--- src/rtl/cmos_dvp_capture_if.sv ---
// DVP sensor bus plus the framed pixel stream and geometry reports of the capture stage.
// de_o is a valid-only strobe with no ready: the consumer must take the pixel in the cycle de_o is high.
interface cmos_dvp_capture_if;
   logic        cmos_vsync;
   logic        cmos_href;
   logic [7:0]  cmos_data;
   logic [15:0] pdata_o;
   logic        de_o;
   logic        vs_o;
   logic [15:0] frame_cnt_o;
   logic [11:0] h_meas_o;
   logic [11:0] v_meas_o;
   logic        size_err_o;
   logic [1:0]  dbg_state;

   modport master (
      output cmos_vsync, cmos_href, cmos_data,
      input  pdata_o, de_o, vs_o, frame_cnt_o, h_meas_o, v_meas_o, size_err_o, dbg_state
   );

   modport slave (
      input  cmos_vsync, cmos_href, cmos_data,
      output pdata_o, de_o, vs_o, frame_cnt_o, h_meas_o, v_meas_o, size_err_o, dbg_state
   );
endinterface

--- src/rtl/cmos_dvp_capture.sv ---
// DVP capture: registers the sensor bus, drops the settling frames, pairs bytes into RGB565
// pixels and measures line/frame geometry.
module cmos_dvp_capture #(
   parameter int          SKIP_FRAMES = 10,
   parameter bit          BYTE_ORDER  = 1'b0,
   parameter bit          VS_POL      = 1'b1,
   parameter logic [11:0] H_EXP       = 12'd1280,
   parameter logic [11:0] V_EXP       = 12'd720
) (
   input logic               pixel_clk,
   input logic               rst_n,
   cmos_dvp_capture_if.slave dvp
);
   typedef enum logic [1:0] {IDLE = 2'd0, SKIP = 2'd1, RUN = 2'd2} state_t;

   localparam logic [15:0] SKIP_N = 16'(SKIP_FRAMES);
   localparam logic [11:0] CNT_MAX = 12'hFFF;

   state_t      state, state_nxt;
   logic [15:0] skip_cnt, skip_nxt;

   logic        vs_n_r, vs_n_d, href_r, href_d;
   logic [7:0]  data_r, byte_hold;
   logic        phase;
   logic [11:0] h_cnt, v_cnt, v_cnt_le, h_meas, v_meas;
   logic        err_acc, fs_seen, size_err;
   logic [15:0] pdata, frame_cnt;
   logic        de, vs_out;
   logic        fs, le, byte_en, pix, run_nxt, line_bad;

   // vsync is normalized before registering so reset leaves it inactive for either polarity
   always_ff @(posedge pixel_clk or negedge rst_n) begin
      if (!rst_n) begin
         vs_n_r <= 1'b0;
         vs_n_d <= 1'b0;
         href_r <= 1'b0;
         href_d <= 1'b0;
         data_r <= 8'd0;
      end else begin
         vs_n_r <= dvp.cmos_vsync ^ ~VS_POL;
         vs_n_d <= vs_n_r;
         href_r <= dvp.cmos_href;
         href_d <= href_r;
         data_r <= dvp.cmos_data;
      end
   end

   assign fs      = vs_n_r & ~vs_n_d;
   assign le      = href_d & ~href_r;
   assign byte_en = href_r & ~vs_n_r;
   assign pix     = byte_en & phase;

   always_ff @(posedge pixel_clk or negedge rst_n) begin
      if (!rst_n) begin
         state    <= IDLE;
         skip_cnt <= 16'd0;
      end else begin
         state    <= state_nxt;
         skip_cnt <= skip_nxt;
      end
   end

   always_comb begin
      state_nxt = state;
      skip_nxt  = skip_cnt;
      case (state)
         IDLE: if (fs) begin
            if (SKIP_FRAMES == 0) state_nxt = RUN;
            else begin
               state_nxt = SKIP;
               skip_nxt  = 16'd0;
            end
         end
         SKIP: if (fs) begin
            skip_nxt = skip_cnt + 16'd1;
            if (skip_nxt == SKIP_N) state_nxt = RUN;
         end
         RUN:     state_nxt = RUN;
         default: state_nxt = IDLE;
      endcase
   end

   // Gating on the next state lets the entry FS itself be emitted
   assign run_nxt  = (state_nxt == RUN);
   assign line_bad = le & ((h_cnt != H_EXP) | phase);
   assign v_cnt_le = (le && v_cnt != CNT_MAX) ? v_cnt + 12'd1 : v_cnt;

   always_ff @(posedge pixel_clk or negedge rst_n) begin
      if (!rst_n) begin
         phase     <= 1'b0;
         byte_hold <= 8'd0;
         pdata     <= 16'd0;
         de        <= 1'b0;
         vs_out    <= 1'b0;
      end else begin
         if (fs || !href_r) phase <= 1'b0;
         else if (byte_en)  phase <= ~phase;
         if (byte_en && !phase) byte_hold <= data_r;
         de     <= pix & run_nxt;
         vs_out <= vs_n_r & run_nxt;
         if (pix && run_nxt) pdata <= BYTE_ORDER ? {data_r, byte_hold} : {byte_hold, data_r};
      end
   end

   always_ff @(posedge pixel_clk or negedge rst_n) begin
      if (!rst_n) begin
         h_cnt  <= 12'd0;
         h_meas <= 12'd0;
      end else if (le) begin
         h_meas <= h_cnt;
         h_cnt  <= 12'd0;
      end else if (pix && h_cnt != CNT_MAX) begin
         h_cnt <= h_cnt + 12'd1;
      end
   end

   // A line ending in the FS cycle still counts toward the frame being closed
   always_ff @(posedge pixel_clk or negedge rst_n) begin
      if (!rst_n) begin
         v_cnt     <= 12'd0;
         v_meas    <= 12'd0;
         err_acc   <= 1'b0;
         fs_seen   <= 1'b0;
         size_err  <= 1'b0;
         frame_cnt <= 16'd0;
      end else if (fs) begin
         v_meas   <= v_cnt_le;
         v_cnt    <= 12'd0;
         size_err <= err_acc | line_bad | (fs_seen & (v_cnt_le != V_EXP));
         err_acc  <= 1'b0;
         fs_seen  <= 1'b1;
         if (run_nxt) frame_cnt <= frame_cnt + 16'd1;
      end else begin
         v_cnt <= v_cnt_le;
         if (line_bad) err_acc <= 1'b1;
      end
   end

   assign dvp.pdata_o     = pdata;
   assign dvp.de_o        = de;
   assign dvp.vs_o        = vs_out;
   assign dvp.frame_cnt_o = frame_cnt;
   assign dvp.h_meas_o    = h_meas;
   assign dvp.v_meas_o    = v_meas;
   assign dvp.size_err_o  = size_err;
   assign dvp.dbg_state   = state;
endmodule
--- src/flat_wrapper.sv ---
// flat-port wrapper written by rule: the top's interface ports become plain ports
module cmos_dvp_capture_flat 
#(
   parameter int          SKIP_FRAMES = 10,
   parameter bit          BYTE_ORDER  = 1'b0,
   parameter bit          VS_POL      = 1'b1,
   parameter logic [11:0] H_EXP       = 12'd1280,
   parameter logic [11:0] V_EXP       = 12'd720
)
  (pixel_clk, rst_n, dvp_cmos_vsync, dvp_cmos_href, dvp_cmos_data, dvp_pdata_o, dvp_de_o, dvp_vs_o, dvp_frame_cnt_o, dvp_h_meas_o, dvp_v_meas_o, dvp_size_err_o, dvp_dbg_state);
  cmos_dvp_capture_if dvp_i ();
  input logic pixel_clk;
  input logic rst_n;
  input wire logic [$bits(dvp_i.cmos_vsync)-1:0] dvp_cmos_vsync;
  input wire logic [$bits(dvp_i.cmos_href)-1:0] dvp_cmos_href;
  input wire logic [$bits(dvp_i.cmos_data)-1:0] dvp_cmos_data;
  output wire logic [$bits(dvp_i.pdata_o)-1:0] dvp_pdata_o;
  output wire logic [$bits(dvp_i.de_o)-1:0] dvp_de_o;
  output wire logic [$bits(dvp_i.vs_o)-1:0] dvp_vs_o;
  output wire logic [$bits(dvp_i.frame_cnt_o)-1:0] dvp_frame_cnt_o;
  output wire logic [$bits(dvp_i.h_meas_o)-1:0] dvp_h_meas_o;
  output wire logic [$bits(dvp_i.v_meas_o)-1:0] dvp_v_meas_o;
  output wire logic [$bits(dvp_i.size_err_o)-1:0] dvp_size_err_o;
  output wire logic [$bits(dvp_i.dbg_state)-1:0] dvp_dbg_state;
  assign dvp_i.cmos_vsync = dvp_cmos_vsync;
  assign dvp_i.cmos_href = dvp_cmos_href;
  assign dvp_i.cmos_data = dvp_cmos_data;
  assign dvp_pdata_o = dvp_i.pdata_o;
  assign dvp_de_o = dvp_i.de_o;
  assign dvp_vs_o = dvp_i.vs_o;
  assign dvp_frame_cnt_o = dvp_i.frame_cnt_o;
  assign dvp_h_meas_o = dvp_i.h_meas_o;
  assign dvp_v_meas_o = dvp_i.v_meas_o;
  assign dvp_size_err_o = dvp_i.size_err_o;
  assign dvp_dbg_state = dvp_i.dbg_state;
  cmos_dvp_capture #(.SKIP_FRAMES(SKIP_FRAMES), .BYTE_ORDER(BYTE_ORDER), .VS_POL(VS_POL), .H_EXP(H_EXP), .V_EXP(V_EXP)) u_core (.pixel_clk(pixel_clk), .rst_n(rst_n), .dvp(dvp_i));
endmodule
--- config.mk ---
export PLATFORM = ihp-sg13g2
export DESIGN_NAME = cmos_dvp_capture_flat
export DESIGN_NICKNAME = d
export VERILOG_FILES = /design/src/rtl/cmos_dvp_capture_if.sv /design/src/rtl/cmos_dvp_capture.sv /design/src/flat_wrapper.sv
export SDC_FILE = /design/constraint.sdc
export NUM_CORES = 1
export LEC_CHECK = 0
export ABC_AREA = 1
export BUFFER_PORTS_ARGS = -buffer_cell sg13g2_buf_2
export CELL_PAD_IN_SITES_DETAIL_PLACEMENT = 1
export CELL_PAD_IN_SITES_GLOBAL_PLACEMENT = 2
export CORE_MARGIN = 30
export CORE_UTILIZATION = 42
export DETAILED_ROUTE_END_ITERATION = 8
export PLACE_DENSITY = 0.89
export RECOVER_POWER = 25
export SETUP_SLACK_MARGIN = 0.15
export SLEW_MARGIN = 25
export SYNTH_ARGS = -nofsm -noshare
export SYNTH_HDL_FRONTEND = slang
export SYNTH_SLANG_ARGS = --single-unit
--- constraint.sdc ---
create_clock -name pixel_clk -period 3.6 [get_ports pixel_clk]
set_input_delay 0.54 -clock pixel_clk [delete_from_list [all_inputs] [get_ports pixel_clk]]
set_output_delay 0.54 -clock pixel_clk [all_outputs]
set_load 0.02 [all_outputs]
==> run summary <==
result of the run: finished, violations left
Sink Count: 124
critical path arrival: 2.66 ns
clock-pin slew reported for the worst setup and hold paths after clock tree synthesis: 0.02 ns
sort of element at the start of the critical path: register
count of input and output buffers: 72
area delta synth->final: 22.8%
count of TritonRoute iterations in the first routing pass: 4
vias in the first global route: 4733
transition time at the pin with the least slew margin: 0.399 ns
total number of vias: 4323
CTS tree: done
Die Area: 46300 µm²
antenna violation net count after detailed routing: 0
failing checks: fanout limit
critical path class: reg -> reg
final number of hold-violating endpoints: 0
worst hold-check slack: 0.229 ns
wire length the detailed router placed on Metal2: 10500 µm
RSZ-0062 raised after global routing: no
number of rows created at floorplan: 40
number of antenna violations at the first check in global routing: 0
Num CTS Buffers: 49
Final GP Congestion: 0.513
post-detailed-route via-to-cell ratio: 5.91
I/O pins: 73
synthesized area per cell: 17.4 µm²
static leakage: 702 nW
worst-path maximum fanout: 8
Setup crit end kind: register
overall routing resource usage: 5.87%
Peak Freq: 414 MHz
clock latency of the later-clocked register in the worst-skew pair: 0.37 ns
number of buffers added for setup after CTS: 0
count of hold buffers inserted by post-cts repair: 0
pins over their fanout limit: 1
proportion of layout cells with a drive suffix above 1: 20.9%
number of filler instances in the final layout: 1510
pwr dens: 327 nW/µm²
Metal3 Routed Length: 8930 µm
most common library cell in the layout ignoring fill and taps: sg13g2_dfrbpq_1
number of buffers on the longest clock path: 3
number of max-cap violations: 0
final cell count without fillers: 731
starting utilization of the core area: 43.2%
minimum clock period after layout: 2.42 ns
Max rail drop VDD: 2.49 mV
netlist area before placement: 10100 µm²
Avg WL per Cell: 26.9 µm
routed length on Metal4: 156 µm
global route overflow: 0
commonest non-fill, non-tap cells in the layout: sg13g2_dfrbpq_1, sg13g2_nand2_1, sg13g2_nor2_1, sg13g2_buf_2, sg13g2_inv_1
count of warnings emitted by yosys: 1
placeable core region: 23400 µm²
Final HPWL DP: 14700 µm
Clock H-tree levels: 5
fin crit share: 67.1%
kind of path behind the tightest hold check: reg -> reg
nets: 741
total instance count after detailed placement: 678
wire length of the first global-routing pass: 31300 µm
wirelength, routed: 19600 µm
gate count of the mapped netlist: 581
post-cts resize count: 0
num tapcells: 0
fin. max-slew vios: 0
CP required: 3.85 ns
register area share after synthesis: 60.1%
Clock Skews: 0.00878 ns
register bit count reported by yosys: 124
Diodes inserted: 0
number of endpoints failing setup at the final stage: 0
largest net degree at the start of global routing: 17
violation count after the first detailed-routing iteration: 189
number of unique standard cell types used by synthesis: 24
headroom to the max-slew limit: 84.1%
Setup Total Neg Slack: 0 ns
width of the die: 215 µm
die height: 215 µm
root buffer cell: sg13g2_buf_8
post-synth net total: 593
number of DRC violations after detailed routing: 0
## power breakdown
| group | switching [mW] | total (mW) | internal [mW] |
|---|---|---|---|
| logic | 0.132 | 0.205 | 0.0733 |
| registers | 0.0411 | 2.01 | 1.97 |
| clock network | 0.519 | 1.84 | 1.32 |
| total | 0.691 | 4.05 | 3.36 |
## synth_stat cells
master | n | area [µm²]
sg13g2_a21o_1 | 2 | 25.4
sg13g2_a21oi_1 | 20 | 181
sg13g2_a221oi_1 | 1 | 14.5
sg13g2_and2_1 | 4 | 36.3
sg13g2_buf_1 | 13 | 94.3
sg13g2_buf_2 | 4 | 36.3
sg13g2_buf_8 | 3 | 70.8
sg13g2_dfrbpq_1 | 124 | 6070
sg13g2_inv_1 | 53 | 288
sg13g2_mux2_1 | 9 | 163
sg13g2_nand2_1 | 98 | 711
sg13g2_nand2_2 | 32 | 348
sg13g2_nand2b_1 | 1 | 9.07
sg13g2_nand3_1 | 47 | 426
sg13g2_nand4_1 | 10 | 109
sg13g2_nor2_1 | 69 | 501
sg13g2_nor2_2 | 1 | 10.9
sg13g2_nor2b_1 | 11 | 99.8
sg13g2_nor3_1 | 16 | 145
sg13g2_nor3_2 | 2 | 32.7
sg13g2_nor4_1 | 5 | 54.4
sg13g2_o21ai_1 | 26 | 236
sg13g2_xnor2_1 | 21 | 305
sg13g2_xor2_1 | 9 | 131
## through the flow
step | util, % | power [mW] | cell area (µm²) | setup slack (ns)
2_1_floorplan | - | 2.14 | 10100 | 1.76
3_3_place_gp | 46.6 | 2.23 | 10900 | 1.35
3_5_place_dp | 46.6 | 2.24 | 10900 | 1.22
4_1_cts | 53.1 | 4.09 | 12400 | 1.18
5_1_grt | 53.1 | 4.18 | 12400 | 0.963
6_report | 53.1 | 4.05 | 12400 | 1.18
## final timing paths
check	from	end	slack [ns]	cells after the start
max in group asynchronous	rst_n	u_core.dvp.pdata_o[9]	2.15	5
worst min register to register	u_core.href_r	u_core.href_d	0.23	0
worst max register to register	u_core.skip_cnt[1]	u_core.dvp.pdata_o[15]	1.18	14
worst max-delay path	u_core.skip_cnt[1]	u_core.dvp.pdata_o[15]	1.18	14
worst min-delay path	u_core.href_r	u_core.href_d	0.23	0
min in group asynchronous	rst_n	u_core.dvp.frame_cnt_o[1]	0.50	1
## state kept, by name, summed over array words and instances (netlist names), 2 cells and up
| name | cells |
|---|---|
| u_core.byte_hold | 8 |
| u_core.data_r | 8 |
| u_core.dvp.dbg_state | 2 |
| u_core.dvp.frame_cnt_o | 16 |
| u_core.dvp.h_meas_o | 12 |
| u_core.dvp.pdata_o | 16 |
| u_core.dvp.v_meas_o | 12 |
| u_core.h_cnt | 12 |
| u_core.skip_cnt | 16 |
| u_core.v_cnt | 12 |
## critical path, stage by stage, from the launching register on
cell and delay, ns:
sg13g2_dfrbpq_1 0.21, sg13g2_nand2_2 0.08, sg13g2_nor2_2 0.09, sg13g2_nand4_1 0.23, sg13g2_nor3_2 0.21, sg13g2_nand4_1 0.23, sg13g2_nor3_2 0.14, sg13g2_xnor2_1 0.16
sg13g2_nand4_1 0.21, sg13g2_nand2_2 0.11, sg13g2_buf_1 0.15, sg13g2_buf_1 0.14, sg13g2_buf_1 0.17, sg13g2_nand3_1 0.13, sg13g2_nand2_2 0.05
## area by class of cell
cell class	count	area, µm²	area share, %
inverter	53	288	2.33
multi-input combinational	384	3540	28.5
clock inverter	4	21.8	0.176
clock buffer	49	1500	12.1
timing repair buffer	117	974	7.86
sequential	124	6070	49.0
## metal layers
| metal | part of all wire (%) | global-route usage (%) |
|---|---|---|
| Metal4 | 0.79 | 0 |
| Metal3 | 45 | 9.56 |
| Metal5 | 0 | 0 |
| Metal2 | 54 | 14.4 |
## kinds of logic after synthesis
kind of cell              after synthesis  share of synthesized area (%)
AOI/OAI and AO/OA                      49                           4.53
xor gates and xnor gates               30                           4.31
buffers and inverters                  73                           4.85
DFF                                   124                           60.1
muxes                                   9                           1.62
and+or+nand+nor                       296                           24.6
Note: power is estimated with default switching activity, not from simulation.
